--- src/rtl/nes_controller_emulator_pkg.sv ---
// Shared types and constants for the NES controller emulator.
// The optional turbo feature is compiled in with the NES_TURBO_EN macro.
package nes_pkg;

    typedef enum logic [1:0] {
        IDLE  = 2'd0,
        LOAD  = 2'd1,
        SHIFT = 2'd2,
        DONE  = 2'd3
    } nes_state_t;

    localparam int BTN_A      = 0;
    localparam int BTN_B      = 1;
    localparam int BTN_SELECT = 2;
    localparam int BTN_START  = 3;
    localparam int BTN_UP     = 4;
    localparam int BTN_DOWN   = 5;
    localparam int BTN_LEFT   = 6;
    localparam int BTN_RIGHT  = 7;

    localparam int NES_BITS = 8;

endpackage

--- src/rtl/nes_controller_emulator_if.sv ---
// Controller-port bundle: console strobes in, serial data and frame status out.
// The master modport is the console side, the slave modport is the emulator.
interface nes_controller_emulator_if;

    logic       latch_in;
    logic       pulse_in;
    logic       data_out;
    logic [3:0] bits_sent;
    logic       frame_strobe;
    logic       console_idle;

    modport master (
        output latch_in,
        output pulse_in,
        input  data_out,
        input  bits_sent,
        input  frame_strobe,
        input  console_idle
    );

    modport slave (
        input  latch_in,
        input  pulse_in,
        output data_out,
        output bits_sent,
        output frame_strobe,
        output console_idle
    );

endinterface

--- src/rtl/nes_controller_emulator_sync_edge.sv ---
// Multi-stage synchronizer for an asynchronous console strobe, with
// registered one-cycle rise and fall pulses taken from the synchronized level.
module sync_edge #(
    parameter int STAGES = 2
) (
    input  logic i_clk,
    input  logic i_reset,
    input  logic i_async,
    output logic o_level,
    output logic o_rise,
    output logic o_fall
);

    logic [STAGES-1:0] r_sync;
    logic              r_prev;
    logic              r_rise;
    logic              r_fall;

    always_ff @(posedge i_clk or posedge i_reset) begin
        if (i_reset) begin
            r_sync <= '0;
            r_prev <= 1'b0;
            r_rise <= 1'b0;
            r_fall <= 1'b0;
        end else begin
            r_sync <= {r_sync[STAGES-2:0], i_async};
            r_prev <= r_sync[STAGES-1];
            r_rise <= r_sync[STAGES-1] & ~r_prev;
            r_fall <= ~r_sync[STAGES-1] & r_prev;
        end
    end

    assign o_level = r_sync[STAGES-1];
    assign o_rise  = r_rise;
    assign o_fall  = r_fall;

endmodule

--- src/rtl/nes_controller_emulator.sv ---
// NES controller emulation: serializes button states to the console on its
// latch/pulse strobes. Define NES_TURBO_EN to build the per-button turbo gate.
module nes_controller_emulator
    import nes_pkg::*;
#(
    parameter int SYNC_STAGES    = 2,
    parameter int TIMEOUT_CYCLES = 1_000_000,
    parameter int TURBO_PERIOD   = 4
) (
    input  logic       i_clk,
    input  logic       i_reset,
    input  logic [7:0] i_buttons,
    input  logic [7:0] i_turbo_mask,
    nes_controller_emulator_if.slave port
);

    localparam int WD_W = $clog2(TIMEOUT_CYCLES + 1);

    nes_state_t        r_state;
    nes_state_t        w_next;
    logic [7:0]        r_shreg;
    logic [3:0]        r_bits;
    logic [WD_W-1:0]   r_wdog;
    logic [7:0]        w_eff_buttons;
    logic              w_data_out;
    logic              w_frame_strobe;

    logic w_latch_level;
    logic w_latch_rise;
    logic w_latch_fall;
    logic w_pulse_rise;
    logic w_unused_pulse_level;
    logic w_unused_pulse_fall;

    sync_edge #(.STAGES(SYNC_STAGES)) u_sync_latch (
        .i_clk   (i_clk),
        .i_reset (i_reset),
        .i_async (port.latch_in),
        .o_level (w_latch_level),
        .o_rise  (w_latch_rise),
        .o_fall  (w_latch_fall)
    );

    sync_edge #(.STAGES(SYNC_STAGES)) u_sync_pulse (
        .i_clk   (i_clk),
        .i_reset (i_reset),
        .i_async (port.pulse_in),
        .o_level (w_unused_pulse_level),
        .o_rise  (w_pulse_rise),
        .o_fall  (w_unused_pulse_fall)
    );

`ifdef NES_TURBO_EN
    localparam int TP_W = (TURBO_PERIOD > 1) ? $clog2(TURBO_PERIOD) : 1;

    logic [TP_W-1:0] r_turbo_cnt;
    logic            r_turbo_phase;

    // Phase flips once every TURBO_PERIOD completed latches.
    always_ff @(posedge i_clk or posedge i_reset) begin
        if (i_reset) begin
            r_turbo_cnt   <= '0;
            r_turbo_phase <= 1'b0;
        end else if (w_frame_strobe) begin
            if (r_turbo_cnt == TP_W'(TURBO_PERIOD - 1)) begin
                r_turbo_cnt   <= '0;
                r_turbo_phase <= ~r_turbo_phase;
            end else begin
                r_turbo_cnt <= r_turbo_cnt + TP_W'(1);
            end
        end
    end

    assign w_eff_buttons = i_buttons & ~(i_turbo_mask & {8{r_turbo_phase}});
`else
    logic w_unused_turbo;

    assign w_unused_turbo = (^i_turbo_mask) ^ (TURBO_PERIOD > 0);
    assign w_eff_buttons  = i_buttons;
`endif

    always_ff @(posedge i_clk or posedge i_reset) begin
        if (i_reset) begin
            r_state <= IDLE;
        end else begin
            r_state <= w_next;
        end
    end

    // A latch rising edge wins over everything, including a same-cycle pulse.
    always_comb begin
        w_next = r_state;
        if (w_latch_rise) begin
            w_next = LOAD;
        end else begin
            case (r_state)
                IDLE:    w_next = IDLE;
                LOAD:    if (w_latch_fall) w_next = SHIFT;
                SHIFT:   if (w_pulse_rise && (r_bits == 4'(NES_BITS - 1))) w_next = DONE;
                DONE:    w_next = DONE;
                default: w_next = IDLE;
            endcase
        end
    end

    always_comb begin
        w_data_out     = 1'b1;
        w_frame_strobe = 1'b0;
        case (r_state)
            LOAD: begin
                w_data_out     = ~r_shreg[BTN_A];
                w_frame_strobe = w_latch_fall & ~w_latch_rise;
            end
            SHIFT:   w_data_out = ~r_shreg[BTN_A];
            default: w_data_out = 1'b1;
        endcase
    end

    always_ff @(posedge i_clk or posedge i_reset) begin
        if (i_reset) begin
            r_shreg <= '0;
            r_bits  <= '0;
        end else if (w_latch_rise) begin
            r_shreg <= w_eff_buttons;
            r_bits  <= '0;
        end else if (r_state == LOAD) begin
            if (w_latch_level) begin
                r_shreg <= w_eff_buttons;
            end
            r_bits <= '0;
        end else if ((r_state == SHIFT) && w_pulse_rise) begin
            r_shreg <= {1'b0, r_shreg[7:1]};
            r_bits  <= r_bits + 4'd1;
        end
    end

    always_ff @(posedge i_clk or posedge i_reset) begin
        if (i_reset) begin
            r_wdog <= '0;
        end else if (w_latch_rise) begin
            r_wdog <= '0;
        end else if (r_wdog != WD_W'(TIMEOUT_CYCLES)) begin
            r_wdog <= r_wdog + WD_W'(1);
        end
    end

    assign port.data_out     = w_data_out;
    assign port.bits_sent    = r_bits;
    assign port.frame_strobe = w_frame_strobe;
    assign port.console_idle = (r_wdog == WD_W'(TIMEOUT_CYCLES));

endmodule
--- src/flat_wrapper.sv ---
// flat-port wrapper written by rule: the top's interface ports become plain ports
module nes_controller_emulator_flat import nes_pkg::*;
#(
    parameter int SYNC_STAGES    = 2,
    parameter int TIMEOUT_CYCLES = 1_000_000,
    parameter int TURBO_PERIOD   = 4
)
  (i_clk, i_reset, i_buttons, i_turbo_mask, port_latch_in, port_pulse_in, port_data_out, port_bits_sent, port_frame_strobe, port_console_idle);
  nes_controller_emulator_if port_i ();
  input  logic i_clk;
  input  logic i_reset;
  input  logic [7:0] i_buttons;
  input  logic [7:0] i_turbo_mask;
  input wire logic [$bits(port_i.latch_in)-1:0] port_latch_in;
  input wire logic [$bits(port_i.pulse_in)-1:0] port_pulse_in;
  output wire logic [$bits(port_i.data_out)-1:0] port_data_out;
  output wire logic [$bits(port_i.bits_sent)-1:0] port_bits_sent;
  output wire logic [$bits(port_i.frame_strobe)-1:0] port_frame_strobe;
  output wire logic [$bits(port_i.console_idle)-1:0] port_console_idle;
  assign port_i.latch_in = port_latch_in;
  assign port_i.pulse_in = port_pulse_in;
  assign port_data_out = port_i.data_out;
  assign port_bits_sent = port_i.bits_sent;
  assign port_frame_strobe = port_i.frame_strobe;
  assign port_console_idle = port_i.console_idle;
  nes_controller_emulator #(.SYNC_STAGES(SYNC_STAGES), .TIMEOUT_CYCLES(TIMEOUT_CYCLES), .TURBO_PERIOD(TURBO_PERIOD)) u_core (.i_clk(i_clk), .i_reset(i_reset), .i_buttons(i_buttons), .i_turbo_mask(i_turbo_mask), .port(port_i));
endmodule
--- config.mk ---
export PLATFORM = ihp-sg13g2
export DESIGN_NAME = nes_controller_emulator_flat
export DESIGN_NICKNAME = d
export VERILOG_FILES = /design/src/rtl/nes_controller_emulator_pkg.sv /design/src/rtl/nes_controller_emulator_if.sv /design/src/rtl/nes_controller_emulator_sync_edge.sv /design/src/rtl/nes_controller_emulator.sv /design/src/flat_wrapper.sv
export SDC_FILE = /design/constraint.sdc
export NUM_CORES = 1
export LEC_CHECK = 0
export BUFFER_PORTS_ARGS = -buffer_cell sg13g2_buf_2
export CORE_AREA = 18 18 98 101
export CTS_CLUSTER_DIAMETER = 150
export DETAILED_ROUTE_END_ITERATION = 8
export DIE_AREA = 0 0 116 119
export GPL_TIMING_DRIVEN = 0
export PLACE_DENSITY = 0.83
export SLEW_MARGIN = 0
export SYNTH_ARGS = -nofsm -noshare
export SYNTH_HDL_FRONTEND = slang
export SYNTH_SLANG_ARGS = --single-unit
--- constraint.sdc ---
create_clock -name i_clk -period 2.5 [get_ports i_clk]
set_input_delay 0.25 -clock i_clk [delete_from_list [all_inputs] [get_ports i_clk]]
set_output_delay 0.25 -clock i_clk [all_outputs]
set_load 0.1 [all_outputs]
--- ihp-sg13g2_excerpts/config.mk ---
# Excerpt of ihp-sg13g2/config.mk
# A value set with ?= is a default, which the design's own settings replace.
export DONT_USE_CELLS += \
sg13g2_lgcp_1 \
sg13g2_sighold \
sg13g2_slgcp_1 \
sg13g2_dfrbp_2
export CORE_MARGIN ?= 17.5
export PLACE_DENSITY ?= 0.65
export MIN_ROUTING_LAYER    ?= Metal2
export MAX_ROUTING_LAYER    ?= Metal5
--- ihp-sg13g2_excerpts/tech.lef ---
# Excerpt of ihp-sg13g2/lef/sg13g2_tech.lef
LAYER Metal2
  TYPE ROUTING ;
  DIRECTION VERTICAL ;
  PITCH 0.48 ;
  WIDTH 0.20 ;
END Metal2
LAYER Metal3
  TYPE ROUTING ;
  DIRECTION HORIZONTAL ;
  PITCH 0.42 ;
  WIDTH 0.20 ;
END Metal3
LAYER Metal4
  TYPE ROUTING ;
  DIRECTION VERTICAL ;
  PITCH 0.48 ;
  WIDTH 0.20 ;
END Metal4
LAYER Metal5
  TYPE ROUTING ;
  DIRECTION HORIZONTAL ;
  PITCH 0.42 ;
  WIDTH 0.20 ;
END Metal5
# Excerpt of ihp-sg13g2/lef/sg13g2_stdcell.lef
SITE CoreSite
  CLASS CORE ;
  SIZE 0.48 BY 3.78 ;
END CoreSite
--- ihp-sg13g2_excerpts/setRC.tcl ---
# Excerpt of ihp-sg13g2/setRC.tcl
# kohm/um and pF/um, for estimates until the routed wires are extracted.
set_layer_rc -layer Metal2 -resistance 2.53519E-03 -capacitance 1.69121E-04
set_layer_rc -layer Metal3 -resistance 1.54329E-03 -capacitance 1.82832E-04
set_layer_rc -layer Metal4 -resistance 6.31424E-04 -capacitance 1.66454E-04
set_layer_rc -layer Metal5 -resistance 6.84051E-04 -capacitance 8.57431E-05
set_wire_rc -signal -resistance 2.07259E-03 -capacitance 1.73072E-04
set_wire_rc -clock -resistance 2.48603E-03 -capacitance 1.44812E-04
--- ihp-sg13g2_excerpts/cells.lib ---
/* An excerpt, not the whole library; the values are those that the flow read. It holds, for a
   selection of cell families, the type with the most instances after synthesis of the first run. It
   also covers part of the worst setup path after synthesis of the first run. Delay tables are given
   for some arcs of that path, cut to the rows and columns near its slews and loads. Everything else
   is left out. */
/* ihp-sg13g2/lib/sg13g2_stdcell_typ_1p20V_25C.lib */
library (sg13g2_stdcell_typ_1p20V_25C) {
  delay_model : table_lookup;
  capacitive_load_unit (1,pf);
  leakage_power_unit : "1pW";
  time_unit : "1ns";
  voltage_unit : "1V";
  nom_temperature : 25;
  nom_voltage : 1.2;
  operating_conditions (sg13g2_stdcell_typ_1p20V_25C) {
    process : 1;
    temperature : 25;
    voltage : 1.2;
  }
  lu_table_template (TIMING_DELAY_7x7ds1) {
    variable_1 : input_net_transition;
    variable_2 : total_output_net_capacitance;
  }
  cell (sg13g2_dfrbpq_1) {
    area : 48.9888;
    cell_leakage_power : 510.516;
    pin (Q) {
      direction : "output";
      function : "IQ";
      timing () {
        related_pin : "CLK";
        timing_sense : non_unate;
        timing_type : rising_edge;
        cell_fall (TIMING_DELAY_7x7ds1) {
          index_1 ("0.0186, 0.0966, 0.174");
          index_2 ("0.001, 0.0234, 0.039");
          values ( \
            "0.154285, 0.209118, 0.243731", \
            "0.191894, 0.246853, 0.281603", \
            "0.217177, 0.272107, 0.306819" \
          );
        }
      }
    }
    pin (CLK) {
      direction : "input";
      capacitance : 0.00276968;
    }
    pin (D) {
      direction : "input";
      capacitance : 0.00141962;
    }
    pin (RESET_B) {
      direction : "input";
      capacitance : 0.00508666;
    }
    ff (IQ,IQN) {
      clear : "RESET_B'";
      clocked_on : "CLK";
      next_state : "D";
    }
  }
  cell (sg13g2_mux2_1) {
    area : 18.144;
    cell_leakage_power : 246.339;
    pin (X) {
      direction : "output";
      function : "(!S*A0)+(S*A1)";
    }
    pin (A0) {
      direction : "input";
      capacitance : 0.00278055;
    }
    pin (A1) {
      direction : "input";
      capacitance : 0.00288461;
    }
    pin (S) {
      direction : "input";
      capacitance : 0.00505031;
    }
  }
  cell (sg13g2_nand3b_1) {
    area : 12.7008;
    pin (Y) {
      direction : "output";
      function : "!(!A_N*B*C)";
      timing () {
        related_pin : "C";
        timing_sense : negative_unate;
        timing_type : combinational;
        cell_fall (TIMING_DELAY_7x7ds1) {
          index_1 ("0.0186, 0.0966, 0.174");
          index_2 ("0.001, 0.0234");
          values ( \
            "0.0602347, 0.196311", \
            "0.0852217, 0.226951", \
            "0.10193, 0.253028" \
          );
        }
      }
    }
    pin (A_N) {
      direction : "input";
      capacitance : 0.00222256;
    }
    pin (B) {
      direction : "input";
      capacitance : 0.00297309;
    }
    pin (C) {
      direction : "input";
      capacitance : 0.00298984;
    }
  }
  cell (sg13g2_nor2_1) {
    area : 7.2576;
    cell_leakage_power : 82.9235;
    pin (Y) {
      direction : "output";
      function : "!(A+B)";
    }
    pin (A) {
      direction : "input";
      capacitance : 0.00304068;
    }
    pin (B) {
      direction : "input";
      capacitance : 0.00291906;
    }
  }
  cell (sg13g2_nor3_1) {
    area : 9.072;
    pin (Y) {
      direction : "output";
      function : "!(A+B+C)";
      timing () {
        related_pin : "C";
        timing_sense : negative_unate;
        timing_type : combinational;
        cell_fall (TIMING_DELAY_7x7ds1) {
          index_1 ("1.263, 2.5074");
          index_2 ("0.001, 0.0234, 0.039");
          values ( \
            "0.113784, 0.379457, 0.488376", \
            "0.127289, 0.50184, 0.662337" \
          );
        }
      }
    }
    pin (A) {
      direction : "input";
      capacitance : 0.00301098;
    }
    pin (B) {
      direction : "input";
      capacitance : 0.00302226;
    }
    pin (C) {
      direction : "input";
      capacitance : 0.00289876;
    }
  }
  cell (sg13g2_nor4_1) {
    area : 10.8864;
    pin (Y) {
      direction : "output";
      function : "!(A+B+C+D)";
      timing () {
        related_pin : "A";
        timing_sense : negative_unate;
        timing_type : combinational;
        cell_rise (TIMING_DELAY_7x7ds1) {
          index_1 ("0.0186, 0.0966");
          index_2 ("0.001, 0.0234, 0.039");
          values ( \
            "0.11587, 0.382602, 0.56597", \
            "0.141161, 0.408673, 0.592505" \
          );
        }
      }
      timing () {
        related_pin : "C";
        timing_sense : negative_unate;
        timing_type : combinational;
        cell_rise (TIMING_DELAY_7x7ds1) {
          index_1 ("0.0186, 0.0966");
          index_2 ("0.0648, 0.108");
          values ( \
            "0.850522, 1.35733", \
            "0.877756, 1.38513" \
          );
        }
      }
    }
    pin (A) {
      direction : "input";
      capacitance : 0.00298675;
    }
    pin (B) {
      direction : "input";
      capacitance : 0.003003;
    }
    pin (C) {
      direction : "input";
      capacitance : 0.00297233;
    }
    pin (D) {
      direction : "input";
      capacitance : 0.00283259;
    }
  }
  cell (sg13g2_o21ai_1) {
    area : 9.072;
    cell_leakage_power : 126.64;
    pin (Y) {
      direction : "output";
      function : "!((A1+A2)*B1)";
    }
    pin (A1) {
      direction : "input";
      capacitance : 0.00337155;
    }
    pin (A2) {
      direction : "input";
      capacitance : 0.0033406;
    }
    pin (B1) {
      direction : "input";
      capacitance : 0.00320963;
    }
  }
}
; ---- Use of the excerpt's cells after synthesis of the first run
[synth_cells_by_type]
columns = lib_cell, n, total_area_um2
row1 = dfrbpq_1, 43, 2106.5
row2 = nor2_1, 22, 159.7
row3 = mux2_1, 19, 344.7
row4 = o21ai_1, 12, 108.9
row5 = nor3_1, 8, 72.6
row6 = nor4_1, 7, 76.2
row7 = nand3b_1, 3, 38.1
row8 = types not in the excerpt (17), 86, 814.6
row9 = all cells, 200, 3721.3

; ---- Worst setup path after synthesis of the first run, arc by arc
; OpenSTA, ideal clock, no wires.
[synth_launch]
path_type = register to register
launch_clk_at_ns = 0.0000
[synth_path_arcs]
columns = lib_cell, arc, edges, input_slew_ns, load_pF, cell_delay_ns
row1 = dfrbpq_1, CLK -> Q, rise -> fall, 0.0000, 0.0192, 0.1899
row2 = nor4_1, A -> Y, fall -> rise, 0.0667, 0.0031, 0.1567
row3 = nand3b_1, C -> Y, rise -> fall, 0.1196, 0.0030, 0.1028
row4 = nor4_1, C -> Y, fall -> rise, 0.0590, 0.1030, 1.3128
row5 = nor3_1, C -> Y, rise -> fall, 1.7202, 0.0014, 0.1246
[synth_path_end]
arrival_ns = 1.8868
t_required_ns = 2.3219
slack_ns = 0.4351

==> metrics.txt, run 1 <==
# TYPE chip_impl_metric gauge
chip_impl_metric{name="power",unit="mW"} 1.57
chip_impl_metric{name="die_area",unit="mm2"} 0.0138
chip_impl_metric{name="die_width",unit="um"} 116
chip_impl_metric{name="fin_skew",unit="ns"} 0.00495
chip_impl_metric{name="antenna_violating_nets_post_route",unit=""} 0
chip_impl_metric{name="i_o_pin_count",unit=""} 27
chip_impl_info{name="worstPathCellList",value="nor4_1, nand3b_1, nor4_1, buf_2"} 1
chip_impl_metric{name="path_clk_slew",unit="ns"} 0.04
chip_impl_metric{name="ys_seq_area_share",unit="%"} 56.6
chip_impl_metric{name="cts_buffers",unit=""} 9
chip_impl_info{name="most-common-layout-cells",value="sg13g2_dfrbpq_1 (43), sg13g2_nor2_1 (22), sg13g2_buf_1 (19), sg13g2_mux2_1 (19), sg13g2_buf_2 (18)"} 1
chip_impl_metric{name="timing_max_transition_violations_final",unit=""} 0
chip_impl_metric{name="report.final.hold_viol_count",unit=""} 0
chip_impl_metric{name="slew_headroom",unit="%"} 84.9
chip_impl_info{name="crit_path_start_kind",value="flop"} 1
chip_impl_metric{name="tns",unit="ns"} 0
chip_impl_metric{name="globalplace.congestion",unit=""} 0.463
chip_impl_info{name="rsz0062_at_grt",value="no"} 1
chip_impl_info{name="timing.critical_path.slowest_stage_cell",value="sg13g2_buf_2"} 1
chip_impl_metric{name="power.leakage",unit="nW"} 159
chip_impl_metric{name="synth.lib_cells_used.distinct",unit=""} 24
chip_impl_info{name="setup.worst_path.end_class",value="output port"} 1
chip_impl_metric{name="timing_worst_slew_pin_value",unit="ns"} 0.378
chip_impl_metric{name="synth-seq-cells",unit=""} 43
chip_impl_metric{name="clock_latency",unit="ns"} 0.23
chip_impl_metric{name="pre_cts_ws",unit="ns"} 1.10
chip_impl_metric{name="critical_path_peak_fanout",unit=""} 6
chip_impl_info{name="worstHoldPathType",value="input port to flop"} 1
chip_impl_metric{name="final_critical_path_setup_slack",unit="ns"} 1.04
chip_impl_metric{name="synth_top_area_share",unit="%"} 56.6
chip_impl_metric{name="vias_per_cell",unit=""} 6.12
chip_impl_metric{name="avgSynthCellArea",unit="um2"} 18.6
chip_impl_metric{name="ctsResizeCount",unit=""} 0
chip_impl_info{name="yosys-top-cells-area",value="sg13g2_dfrbpq_1 (57%), sg13g2_mux2_1 (9.3%), sg13g2_nor2_1 (4.3%), sg13g2_o21ai_1 (2.9%), sg13g2_xnor2_1 (2.7%)"} 1
chip_impl_metric{name="gr-usage-metal3",unit="%"} 8.69
chip_impl_metric{name="groute.usage.overall",unit="%"} 5.97
chip_impl_info{name="critPathTopFamily",value="simple AND/OR/NAND/NOR gates"} 1
chip_impl_metric{name="clock_tree.buffer_depth",unit=""} 2
chip_impl_info{name="ctsRootBufferMaster",value="sg13g2_buf_4"} 1
chip_impl_metric{name="r2r_setup_slack",unit="ns"} 1.06
chip_impl_info{name="status",value="finished clean"} 1
chip_impl_metric{name="finish.utilization",unit="%"} 65.4
chip_impl_metric{name="finalSetupViolations",unit=""} 0
chip_impl_metric{name="grt_pass1_vias",unit=""} 1553
chip_impl_metric{name="ctsHtreeMaxLevel",unit=""} 3
chip_impl_info{name="grt_busiest_layer",value="Metal2"} 1
chip_impl_metric{name="num_vias",unit=""} 1499
chip_impl_metric{name="drcViolationCount",unit=""} 0
chip_impl_metric{name="cap_viol_max_count",unit=""} 0
chip_impl_metric{name="required",unit="ns"} 2.25
chip_impl_info{name="cp_common_cell",value="sg13g2_nor4_1"} 1
chip_impl_info{name="synth.largest_area_cell",value="sg13g2_dfrbpq_1"} 1
chip_impl_metric{name="postCtsSetupRepairBufs",unit=""} 0
chip_impl_metric{name="grt_antenna_before_repair",unit=""} 0
chip_impl_metric{name="port_buffers",unit=""} 18
chip_impl_info{name="tritoncts",value="done"} 1
chip_impl_metric{name="floorplan.core_area",unit="mm2"} 0.00633
chip_impl_metric{name="num-nets-final",unit=""} 262
chip_impl_metric{name="ys.warnings.count",unit=""} 1
chip_impl_metric{name="timing.critical_path.arrival",unit="ns"} 1.21
chip_impl_metric{name="worst_voltage_drop_across_the_vdd_grid",unit="mV"} 2.39
chip_impl_metric{name="postSynthCellCount",unit=""} 200
chip_impl_metric{name="initial_utilization",unit="%"} 58.8
chip_impl_metric{name="slowest_delay",unit="ns"} 0.27
chip_impl_metric{name="cts.hold.buffers_added",unit=""} 0
chip_impl_metric{name="dp.final_hpwl",unit="mm"} 3.99
chip_impl_info{name="timing_worst_setup_path_type",value="flop to output port"} 1
chip_impl_metric{name="final_cycle_utilization_of_the_critical_path",unit="%"} 58.6
chip_impl_metric{name="fmax",unit="MHz"} 683
chip_impl_metric{name="drt-wirelength-per-cell",unit="um"} 22.4
chip_impl_metric{name="synthesis.area",unit="mm2"} 0.00372
chip_impl_metric{name="final.min_clock_period",unit="ns"} 1.46
chip_impl_metric{name="globalRoute.totalOverflow",unit=""} 0
chip_impl_metric{name="grt_max_degree",unit=""} 9
chip_impl_metric{name="placement_rows",unit=""} 21
chip_impl_metric{name="insertedDiodeCount",unit=""} 0
chip_impl_metric{name="fin_hold_ws",unit="ns"} 0.105
chip_impl_metric{name="global_route.usage.metal4",unit="%"} 0.105
chip_impl_metric{name="number_of_max_fanout_violations_in_the_final_report",unit=""} 0
chip_impl_metric{name="area_growth_syn_to_layout",unit="%"} 11.2
chip_impl_metric{name="syn-num-nets",unit=""} 220
chip_impl_metric{name="power_density_normalized_to_cell_area",unit="mW/mm2"} 379
chip_impl_metric{name="cts.sink_count",unit=""} 43
chip_impl_metric{name="final_layout_size_suffix_gt1_share",unit="%"} 11.4
chip_impl_metric{name="drt-pass1-iter-count",unit=""} 4
chip_impl_metric{name="num_tap_cells",unit=""} 0
chip_impl_metric{name="critPathBufInv",unit=""} 1
chip_impl_metric{name="totalWireLength",unit="mm"} 5.49
chip_impl_metric{name="die_h",unit="um"} 119
chip_impl_metric{name="grt_pass1_wl",unit="mm"} 9.14
chip_impl_metric{name="detailedRoute.firstIterationViolations",unit=""} 67
chip_impl_metric{name="grt_util_metal2",unit="%"} 16.2
chip_impl_info{name="mostFrequentLayoutCell",value="sg13g2_dfrbpq_1"} 1
==> state kept, by name, indices dropped and copies added, names as in the netlist <==
name                        flops
u_core.r_shreg                  8
u_core.u_sync_latch.o_fall      1
u_core.u_sync_pulse.r_prev      1
u_core.r_state                  2
u_core.u_sync_pulse.o_rise      1
u_core.u_sync_latch.r_prev      1
u_core.port.bits_sent           4
u_core.u_sync_pulse.r_sync      2
u_core.r_wdog                  20
u_core.u_sync_latch.r_sync      2
u_core.u_sync_latch.o_rise      1
==> per-layer routing <==
| metal | vias up | wire length, um |
|---|---|---|
| Metal5 | - | 36 |
| Metal4 | 2 | 74 |
| Metal3 | 18 | 2360 |
| Metal2 | 664 | 3020 |
| Metal1 | 815 | - |
==> worst paths after layout <==
| kind | from | end | depth (start not counted) |
|---|---|---|---|
| worst min register to register | u_core.u_sync_pulse.r_sync[0] | u_core.u_sync_pulse.r_sync[1] | 0 |
| worst max register to register | u_core.r_wdog[0] | u_core.r_wdog[18] | 6 |
| worst max-delay path | u_core.r_wdog[1] | port_console_idle | 4 |
| min in group asynchronous | i_reset | u_core.r_wdog[16] | 3 |
| max in group asynchronous | i_reset | u_core.u_sync_latch.r_prev | 5 |
| worst min-delay path | port_pulse_in | u_core.u_sync_pulse.r_sync[0] | 1 |
==> synthesized netlist by cell type, drive strengths merged <==
library cell / n
dfrbpq: 43
nor2: 22
mux2: 19
inv: 12
o21ai: 12
nor2b: 11
nand3: 10
a21oi: 9
nor3: 8
buf: 7
nand2: 7
nor4: 7
xnor2: 7
nand4: 6
or3: 4
xor2: 4
nand2b: 3
nand3b: 3
or2: 2
a21o: 1
a22oi: 1
and2: 1
and4: 1
==> cells by family after synthesis <==
group / synth area share, %
xor+xnor: 4.29
mux: 9.26
buf+inv: 3.32
simple gates: 20.8
flops: 56.6
compound gates: 5.75
==> final cells by class <==
type | count | area, um2
sequential | 43 | 2110
buffer | 7 | 58.1
inverter | 12 | 65.3
clock inverter | 5 | 27.2
clock buffer | 9 | 131
timing repair buffer | 31 | 258
fill | 290 | 2190
multi-input combinational | 138 | 1490
==> report_power, final <==
part	internal (mW)	switching, mW
Combinational	0.0928	0.0918
Clock	0.138	0.157
Sequential	1.04	0.0436
Total	1.28	0.292
==> stage by stage <==
step           instance area, um2  std cells
4_1_cts                      4140        245
3_3_place_gp                 3880        218
2_1_floorplan                3720        200
6_report                     4140        245
3_5_place_dp                 3980        231
5_1_grt                      4140        245
(Power assumes the default switching activity.)
==> run 2: changes to the inputs <==
- CORE_AREA: 18 18 98 101 -> 18 18 100 103
- DIE_AREA: 0 0 116 119 -> 0 0 118 121
- PLACE_DENSITY: 0.83 -> 0.8
- clock period: 2.5 -> 1.4 ns (I/O delays scaled with it)
==> run 2 against run 1 <==
  * Global-route usage decreased by 0.16 points
  * Core utilization is 2.9 points lower
  * Sequential share of layout area decreased by 1.3 points
  * Final cell count up 1.6%
  * Clock skew rose by 0.00052 ns
==> metrics.txt, run 2 (synthesized netlist as in run 1, its figures left out) <==
# TYPE chip_impl_metric gauge
chip_impl_info{name="status",value="finished clean"} 1
chip_impl_metric{name="drcViolationCount",unit=""} 0
chip_impl_metric{name="totalWireLength",unit="mm"} 5.50
chip_impl_metric{name="ctsHtreeMaxLevel",unit=""} 3
chip_impl_metric{name="cap_viol_max_count",unit=""} 0
chip_impl_info{name="timing_worst_setup_path_type",value="flop to flop"} 1
chip_impl_info{name="mostFrequentLayoutCell",value="sg13g2_dfrbpq_1"} 1
chip_impl_metric{name="timing_max_transition_violations_final",unit=""} 0
chip_impl_metric{name="drt-wirelength-per-cell",unit="um"} 22.1
chip_impl_metric{name="grt_pass1_vias",unit=""} 1502
chip_impl_metric{name="report.final.hold_viol_count",unit=""} 0
chip_impl_info{name="rsz0062_at_grt",value="no"} 1
chip_impl_metric{name="detailedRoute.firstIterationViolations",unit=""} 91
chip_impl_metric{name="power_frac_clock",unit="%"} 18.5
chip_impl_metric{name="port_buffers",unit=""} 18
chip_impl_metric{name="final_layout_size_suffix_gt1_share",unit="%"} 13.3
chip_impl_metric{name="timing_worst_slew_pin_value",unit="ns"} 0.398
chip_impl_metric{name="critical_path_peak_fanout",unit=""} 8
chip_impl_metric{name="fmax",unit="MHz"} 774
chip_impl_metric{name="seq_power_share",unit="%"} 69.5
chip_impl_metric{name="power_share_of_the_combinational_group",unit="%"} 12.0
chip_impl_info{name="setup.worst_path.end_class",value="flop"} 1
chip_impl_metric{name="pre_cts_ws",unit="ns"} -0.00553
chip_impl_metric{name="die_h",unit="um"} 121
chip_impl_metric{name="vias_per_cell",unit=""} 6.08
chip_impl_metric{name="post_dp_area",unit="mm2"} 0.00400
chip_impl_info{name="worstHoldPathType",value="input port to flop"} 1
chip_impl_metric{name="drt-pass1-iter-count",unit=""} 4
chip_impl_metric{name="globalRoute.totalOverflow",unit=""} 0
chip_impl_metric{name="floorplan.core_area",unit="mm2"} 0.00679
chip_impl_metric{name="cts_buffers",unit=""} 9
chip_impl_metric{name="required",unit="ns"} 1.51
chip_impl_metric{name="final_cycle_utilization_of_the_critical_path",unit="%"} 92.3
chip_impl_metric{name="num-nets-final",unit=""} 266
chip_impl_metric{name="timing.critical_path.arrival",unit="ns"} 1.41
chip_impl_metric{name="final_critical_path_setup_slack",unit="ns"} 0.108
chip_impl_metric{name="number_of_max_fanout_violations_in_the_final_report",unit=""} 0
chip_impl_metric{name="antenna_violating_nets_post_route",unit=""} 0
chip_impl_metric{name="worst_voltage_drop_across_the_vdd_grid",unit="mV"} 2.33
chip_impl_metric{name="area_growth_syn_to_layout",unit="%"} 14.0
chip_impl_metric{name="power",unit="mW"} 2.80
chip_impl_metric{name="die_area",unit="mm2"} 0.0143
chip_impl_metric{name="grt_antenna_before_repair",unit=""} 0
chip_impl_metric{name="filler_instances",unit=""} 335
chip_impl_metric{name="power.leakage",unit="nW"} 182
chip_impl_info{name="tritoncts",value="done"} 1
chip_impl_metric{name="dp.final_hpwl",unit="mm"} 4.10
chip_impl_metric{name="globalplace.congestion",unit=""} 0.453
chip_impl_metric{name="num_vias",unit=""} 1514
chip_impl_metric{name="placement_rows",unit=""} 22
chip_impl_metric{name="num_tap_cells",unit=""} 0
chip_impl_metric{name="p_sw_share",unit="%"} 18.4
chip_impl_metric{name="groute.usage.overall",unit="%"} 5.81
chip_impl_metric{name="insertedDiodeCount",unit=""} 0
chip_impl_metric{name="intPower",unit="mW"} 2.28
chip_impl_metric{name="fin_hold_ws",unit="ns"} 0.0938
chip_impl_metric{name="die_width",unit="um"} 118
chip_impl_info{name="ctsRootBufferMaster",value="sg13g2_buf_4"} 1
chip_impl_metric{name="cts.sink_count",unit=""} 43
chip_impl_metric{name="wl_metal4",unit="um"} 107
chip_impl_metric{name="clock_tree.buffer_depth",unit=""} 2
chip_impl_metric{name="total_switching_power",unit="uW"} 516
chip_impl_metric{name="final_cell_area",unit="mm2"} 0.00424
chip_impl_metric{name="finalSetupViolations",unit=""} 0
chip_impl_metric{name="grt_pass1_wl",unit="mm"} 9.06
chip_impl_metric{name="i_o_pin_count",unit=""} 27
chip_impl_metric{name="final-seq-area",unit="mm2"} 0.00211
chip_impl_info{name="max_flop_register",value="u_core.r_wdog"} 1
chip_impl_metric{name="grt_max_degree",unit=""} 9
chip_impl_info{name="crit_path_start_kind",value="flop"} 1
chip_impl_metric{name="fin_skew",unit="ns"} 0.00547
chip_impl_metric{name="clock_latency",unit="ns"} 0.23
chip_impl_metric{name="power_density_normalized_to_cell_area",unit="mW/mm2"} 659
chip_impl_metric{name="max_reg_flops",unit=""} 20
chip_impl_metric{name="initial_utilization",unit="%"} 54.8
chip_impl_metric{name="path_clk_slew",unit="ns"} 0.05
chip_impl_info{name="most-common-layout-cells",value="sg13g2_dfrbpq_1 (43), sg13g2_nor2_1 (22), sg13g2_buf_1 (20), sg13g2_mux2_1 (19), sg13g2_buf_2 (18)"} 1
chip_impl_metric{name="wl_metal2",unit="mm"} 3.10
chip_impl_metric{name="slew_headroom",unit="%"} 84.1
chip_impl_metric{name="metal3_length",unit="mm"} 2.30
chip_impl_metric{name="final.min_clock_period",unit="ns"} 1.29
chip_impl_metric{name="multi_input_area",unit="mm2"} 0.00153
==> run 2: cell types whose count changed in the layout (fill, tap and decap cells not counted) <==
| cell | previous run | this run |
|---|---|---|
| sg13g2_dlygate4sd3_1 | 0 | 2 |
| sg13g2_buf_8 | 0 | 1 |
| sg13g2_nor4_2 | 0 | 4 |
| sg13g2_nor4_1 | 7 | 3 |
| sg13g2_buf_1 | 19 | 20 |
==> run 2: power by group through the flow <==
stage | registers (mW) | clock network [mW] | logic [mW]
after floorplan | 1.95 | 0 | 0.259
after global placement | 1.96 | 0 | 0.316
after detailed placement | 1.97 | 0 | 0.334
after CTS | 1.95 | 0.531 | 0.340
after global routing | 1.96 | 0.583 | 0.366
final | 1.95 | 0.516 | 0.336
==> run 2: final timing paths <==
check                      cells past startpoint  slack [ns]                             to                     startpoint
min reg2reg                                    0        0.20  u_core.u_sync_latch.r_sync[1]  u_core.u_sync_latch.r_sync[0]
max                                            6        0.11              u_core.r_wdog[18]               u_core.r_wdog[2]
max reg2reg                                    6        0.11              u_core.r_wdog[18]               u_core.r_wdog[2]
max in group asynchronous                      4        0.80               u_core.r_wdog[2]                        i_reset
min in group asynchronous                      3        0.29  u_core.u_sync_pulse.r_sync[0]                        i_reset
min                                            3        0.09              u_core.r_shreg[7]                   i_buttons[7]
==> run 2: metrics by stage <==
stage / setup TNS, ns / utilization (%) / std cells
3_3_place_gp: -0.418 / 57.6 / 218
6_report: 0 / 62.5 / 249
5_1_grt: 0 / 62.5 / 249
2_1_floorplan: -0.0471 / - / 200
4_1_cts: 0 / 62.0 / 249
3_5_place_dp: -0.00553 / 59.0 / 231
==> run 2: critical path, stage by stage, from the launching register on <==
cell	delay (ns)
sg13g2_dfrbpq_1	0.24
sg13g2_nand4_1	0.18
sg13g2_or3_1	0.19
sg13g2_buf_4	0.08
sg13g2_buf_2	0.11
sg13g2_nor4_1	0.19
sg13g2_mux2_1	0.20
==> run 2: timing repair <==
action,4_1_cts,5_1_grt
setup buffers,2,0
resized for setup,0,5
endpoints found under the hold margin,2,0
pin swaps,2,1
endpoints found under the setup margin,2,3
hold buffers,2,0
==> run 2: area by class of cell <==
class                      instances  area share (%)
clock inverter                     5           0.641
multi-input combinational        138            36.2
clock buffer                       9            3.08
timing repair buffer              35            7.57
sequential                        43            49.6
inverter                          12            1.54
buffer                             7            1.37
==> run 2: routing by layer <==
layer	vias to the layer above	global-route usage [%]	part of all wire [%]
Metal5	-	0	0
Metal4	0	0	1.9
Metal3	24	8.17	42
Metal2	667	16.3	56
Metal1	823	-	-
==> run 3: changes to the inputs <==
- ABC_AREA: unset -> 1
- CORE_AREA: 18 18 100 103 -> 18 18 99 102
- DIE_AREA: 0 0 118 121 -> 0 0 117 120
- SKIP_CTS_REPAIR_TIMING: unset -> 1
==> run 3 against run 2 <==
  * Die area down 1.7%
  * First-iteration DRC count down 43%
  * Worst setup slack better by 0.0097 ns
  * Clock skew down 0.0017 ns
  * Clock power up 1%
  * Fmax up 0.76%
  * Core utilization up 0.95 points
  * Final cell count up 10%
  * Critical path type unchanged
==> metrics.txt, run 3 <==
# TYPE chip_impl_metric gauge
chip_impl_metric{name="cap_viol_max_count",unit=""} 0
chip_impl_metric{name="max_reg_flops",unit=""} 20
chip_impl_metric{name="synthesis.area",unit="mm2"} 0.00361
chip_impl_metric{name="post_dp_area",unit="mm2"} 0.00387
chip_impl_metric{name="numPlacedInstances",unit=""} 259
chip_impl_metric{name="initial_utilization",unit="%"} 56.3
chip_impl_metric{name="vias_per_cell",unit=""} 5.55
chip_impl_metric{name="worstHoldPathCells",unit=""} 3
chip_impl_metric{name="required",unit="ns"} 1.50
chip_impl_metric{name="die_area",unit="mm2"} 0.0140
chip_impl_metric{name="globalplace.congestion",unit=""} 0.488
chip_impl_metric{name="total_switching_power",unit="uW"} 597
chip_impl_metric{name="grt_pass1_vias",unit=""} 1574
chip_impl_info{name="synth.largest_area_cell",value="sg13g2_dfrbpq_1"} 1
chip_impl_metric{name="syn-num-nets",unit=""} 248
chip_impl_info{name="max_flop_register",value="u_core.r_wdog"} 1
chip_impl_metric{name="timing.reg2reg.worst_path_depth",unit=""} 10
chip_impl_metric{name="critical_path_peak_fanout",unit=""} 8
chip_impl_info{name="top_layer",value="Metal4"} 1
chip_impl_metric{name="cts_buffers",unit=""} 9
chip_impl_metric{name="antenna_violating_nets_post_route",unit=""} 0
chip_impl_info{name="worstPathCellList",value="inv_1, nor2_1, nor2_2, buf_2, a22oi_1, buf_2, buf_8, buf_2, nand2_1, o21ai_1"} 1
chip_impl_metric{name="number_of_max_fanout_violations_in_the_final_report",unit=""} 0
chip_impl_info{name="synth_top_cells_by_count",value="sg13g2_dfrbpq_1 (43), sg13g2_nor2_1 (42), sg13g2_nand2_1 (33), sg13g2_inv_1 (28), sg13g2_a21oi_1 (21)"} 1
chip_impl_metric{name="timing_worst_slew_pin_value",unit="ns"} 0.239
chip_impl_metric{name="drcViolationCount",unit=""} 0
chip_impl_metric{name="grt_antenna_before_repair",unit=""} 0
chip_impl_metric{name="num_tap_cells",unit=""} 0
chip_impl_metric{name="final_cell_area",unit="mm2"} 0.00406
chip_impl_metric{name="power_frac_clock",unit="%"} 18.5
chip_impl_metric{name="avgSynthCellArea",unit="um2"} 15.8
chip_impl_metric{name="metal3_length",unit="mm"} 2.38
chip_impl_metric{name="final.min_clock_period",unit="ns"} 1.28
chip_impl_metric{name="die_width",unit="um"} 117
chip_impl_info{name="crit_path_start_kind",value="flop"} 1
chip_impl_metric{name="ys.warnings.count",unit=""} 1
chip_impl_metric{name="ys_seq_area_share",unit="%"} 58.4
chip_impl_metric{name="globalRoute.totalOverflow",unit=""} 0
chip_impl_metric{name="grt_max_degree",unit=""} 9
chip_impl_metric{name="power",unit="mW"} 2.83
chip_impl_info{name="holdCritStartpoint",value="i_buttons[7]"} 1
chip_impl_metric{name="grt_pass1_wl",unit="mm"} 8.76
chip_impl_metric{name="wl_metal2",unit="mm"} 2.80
chip_impl_info{name="most_frequently_used_flop_master_after_synthesis",value="sg13g2_dfrbpq_1"} 1
chip_impl_info{name="status",value="finished clean"} 1
chip_impl_metric{name="num-nets-final",unit=""} 292
chip_impl_metric{name="slew_headroom",unit="%"} 90.5
chip_impl_metric{name="wl_metal4",unit="um"} 52
chip_impl_metric{name="ctsHtreeMaxLevel",unit=""} 3
chip_impl_info{name="yosys-top-cells-area",value="sg13g2_dfrbpq_1 (58%), sg13g2_nor2_1 (8.5%), sg13g2_nand2_1 (6.6%), sg13g2_a21oi_1 (5.3%), sg13g2_inv_1 (4.2%)"} 1
chip_impl_info{name="ctsRootBufferMaster",value="sg13g2_buf_4"} 1
chip_impl_metric{name="fmax",unit="MHz"} 780
chip_impl_metric{name="timing.critical_path.arrival",unit="ns"} 1.38
chip_impl_metric{name="totalWireLength",unit="mm"} 5.24
chip_impl_metric{name="report.final.hold_viol_count",unit=""} 0
chip_impl_info{name="timing.critical_path.slowest_stage_cell",value="sg13g2_dfrbpq_1"} 1
chip_impl_metric{name="slowest_delay",unit="ns"} 0.24
chip_impl_info{name="tritoncts",value="done"} 1
chip_impl_info{name="setup.worst_path.start",value="u_core.r_state[0]"} 1
chip_impl_info{name="rr_startpoint",value="u_core.r_state[0]"} 1
chip_impl_metric{name="clock_latency",unit="ns"} 0.23
chip_impl_metric{name="power.leakage",unit="nW"} 164
chip_impl_metric{name="path_clk_slew",unit="ns"} 0.05
chip_impl_metric{name="postSynthCellCount",unit=""} 228
chip_impl_metric{name="final_layout_size_suffix_gt1_share",unit="%"} 17.8
chip_impl_info{name="worstHoldPathType",value="input port to flop"} 1
chip_impl_metric{name="final_cycle_utilization_of_the_critical_path",unit="%"} 91.6
chip_impl_metric{name="cts.sink_count",unit=""} 43
chip_impl_metric{name="placement_rows",unit=""} 21
chip_impl_metric{name="clock_tree.buffer_depth",unit=""} 2
chip_impl_metric{name="intPower",unit="mW"} 2.23
chip_impl_metric{name="detailedRoute.firstIterationViolations",unit=""} 52
chip_impl_metric{name="i_o_pin_count",unit=""} 27
chip_impl_info{name="most-common-layout-cells",value="sg13g2_dfrbpq_1 (43), sg13g2_nor2_1 (42), sg13g2_nand2_1 (33), sg13g2_inv_1 (33), sg13g2_buf_2 (22)"} 1
chip_impl_metric{name="dp.final_hpwl",unit="mm"} 4.01
chip_impl_metric{name="area_growth_syn_to_layout",unit="%"} 12.7
chip_impl_metric{name="groute.usage.overall",unit="%"} 5.59
chip_impl_metric{name="seq_power_share",unit="%"} 67.3
chip_impl_metric{name="fin_skew",unit="ns"} 0.00379
chip_impl_info{name="rsz0062_at_grt",value="no"} 1
chip_impl_metric{name="num_vias",unit=""} 1527
chip_impl_metric{name="p_sw_share",unit="%"} 21.1
chip_impl_metric{name="insertedDiodeCount",unit=""} 0
chip_impl_info{name="setup.worst_path.end_class",value="flop"} 1
chip_impl_metric{name="layout.cells.non_filler",unit=""} 275
chip_impl_metric{name="floorplan.core_area",unit="mm2"} 0.00640
chip_impl_metric{name="synth-seq-cells",unit=""} 43
chip_impl_metric{name="drt-pass1-iter-count",unit=""} 4
chip_impl_metric{name="drt-wirelength-per-cell",unit="um"} 19.0
chip_impl_metric{name="power_density_normalized_to_cell_area",unit="mW/mm2"} 696
chip_impl_info{name="mostFrequentLayoutCell",value="sg13g2_dfrbpq_1"} 1
chip_impl_metric{name="synth_top_area_share",unit="%"} 58.4
chip_impl_metric{name="die_h",unit="um"} 120
chip_impl_info{name="timing_worst_setup_path_type",value="flop to flop"} 1
chip_impl_metric{name="power_share_of_the_combinational_group",unit="%"} 14.2
chip_impl_metric{name="synth.lib_cells_used.distinct",unit=""} 20
chip_impl_metric{name="finalSetupViolations",unit=""} 0
chip_impl_metric{name="port_buffers",unit=""} 18
chip_impl_metric{name="r2r_setup_slack",unit="ns"} 0.12
chip_impl_metric{name="tns",unit="ns"} 0
chip_impl_metric{name="worst_voltage_drop_across_the_vdd_grid",unit="mV"} 4.50
chip_impl_info{name="synthMostInstantiatedCell",value="sg13g2_dfrbpq_1"} 1
chip_impl_metric{name="timing_max_transition_violations_final",unit=""} 0
chip_impl_info{name="cp_common_cell",value="sg13g2_buf_2"} 1
run 3: area by class of cell:
cell class / count / area (um2)
flip-flops and latches: 43 / 2110
inverters: 28 / 152
clock inverters: 5 / 27.2
plain buffers: 5 / 63.5
clock buffers: 9 / 131
repair buffers: 33 / 294
multi-input cells: 152 / 1290
fillers: 335 / 2340
run 3: routing by layer:
layer   up-vias  global-route usage [%]
Metal5        -                       0
Metal4        0                       0
Metal3       18                    9.03
Metal2      668                    14.1
Metal1      841                       -
run 3: cells by family after synthesis:
logic type | after synthesis | synth area share (%)
buf+inv | 33 | 5.99
compound gates | 36 | 9.26
flops | 43 | 58.4
simple gates | 116 | 26.3
run 3: worst paths after layout:
check | to
max | u_core.r_shreg[2]
min | u_core.r_shreg[7]
max reg2reg | u_core.r_shreg[2]
min reg2reg | u_core.u_sync_pulse.r_sync[1]
max in group asynchronous | u_core.r_shreg[5]
min in group asynchronous | u_core.r_wdog[9]
run 3: worst max-delay path, delay by kind of cell, from the launching register on:
kind / cells / cell delay [ns]
AOI/OAI and AO/OA: 2 / 0.13
buffers and inverters: 5 / 0.52
DFF: 1 / 0.24
and+or+nand+nor: 3 / 0.26
run 3: through the flow:
| step | setup WS (ns) | util [%] | hold slack, ns |
|---|---|---|---|
| after floorplan | 0.239 | - | 0.172 |
| after global placement | -0.0168 | 59.0 | 0.185 |
| after detailed placement | 0.0376 | 60.5 | 0.188 |
| after CTS | 0.0276 | 62.9 | -0.00912 |
| after global routing | 0.0274 | 63.5 | 0.0708 |
| final | 0.118 | 63.5 | 0.0775 |
run 3: power groups by stage:
stage,sequential [mW],clock (mW),combinational [mW]
6_report,1.90,0.522,0.401
5_1_grt,1.91,0.585,0.440
4_1_cts,1.90,0.534,0.396
3_5_place_dp,1.92,0,0.395
3_3_place_gp,1.92,0,0.373
2_1_floorplan,1.98,0,0.237
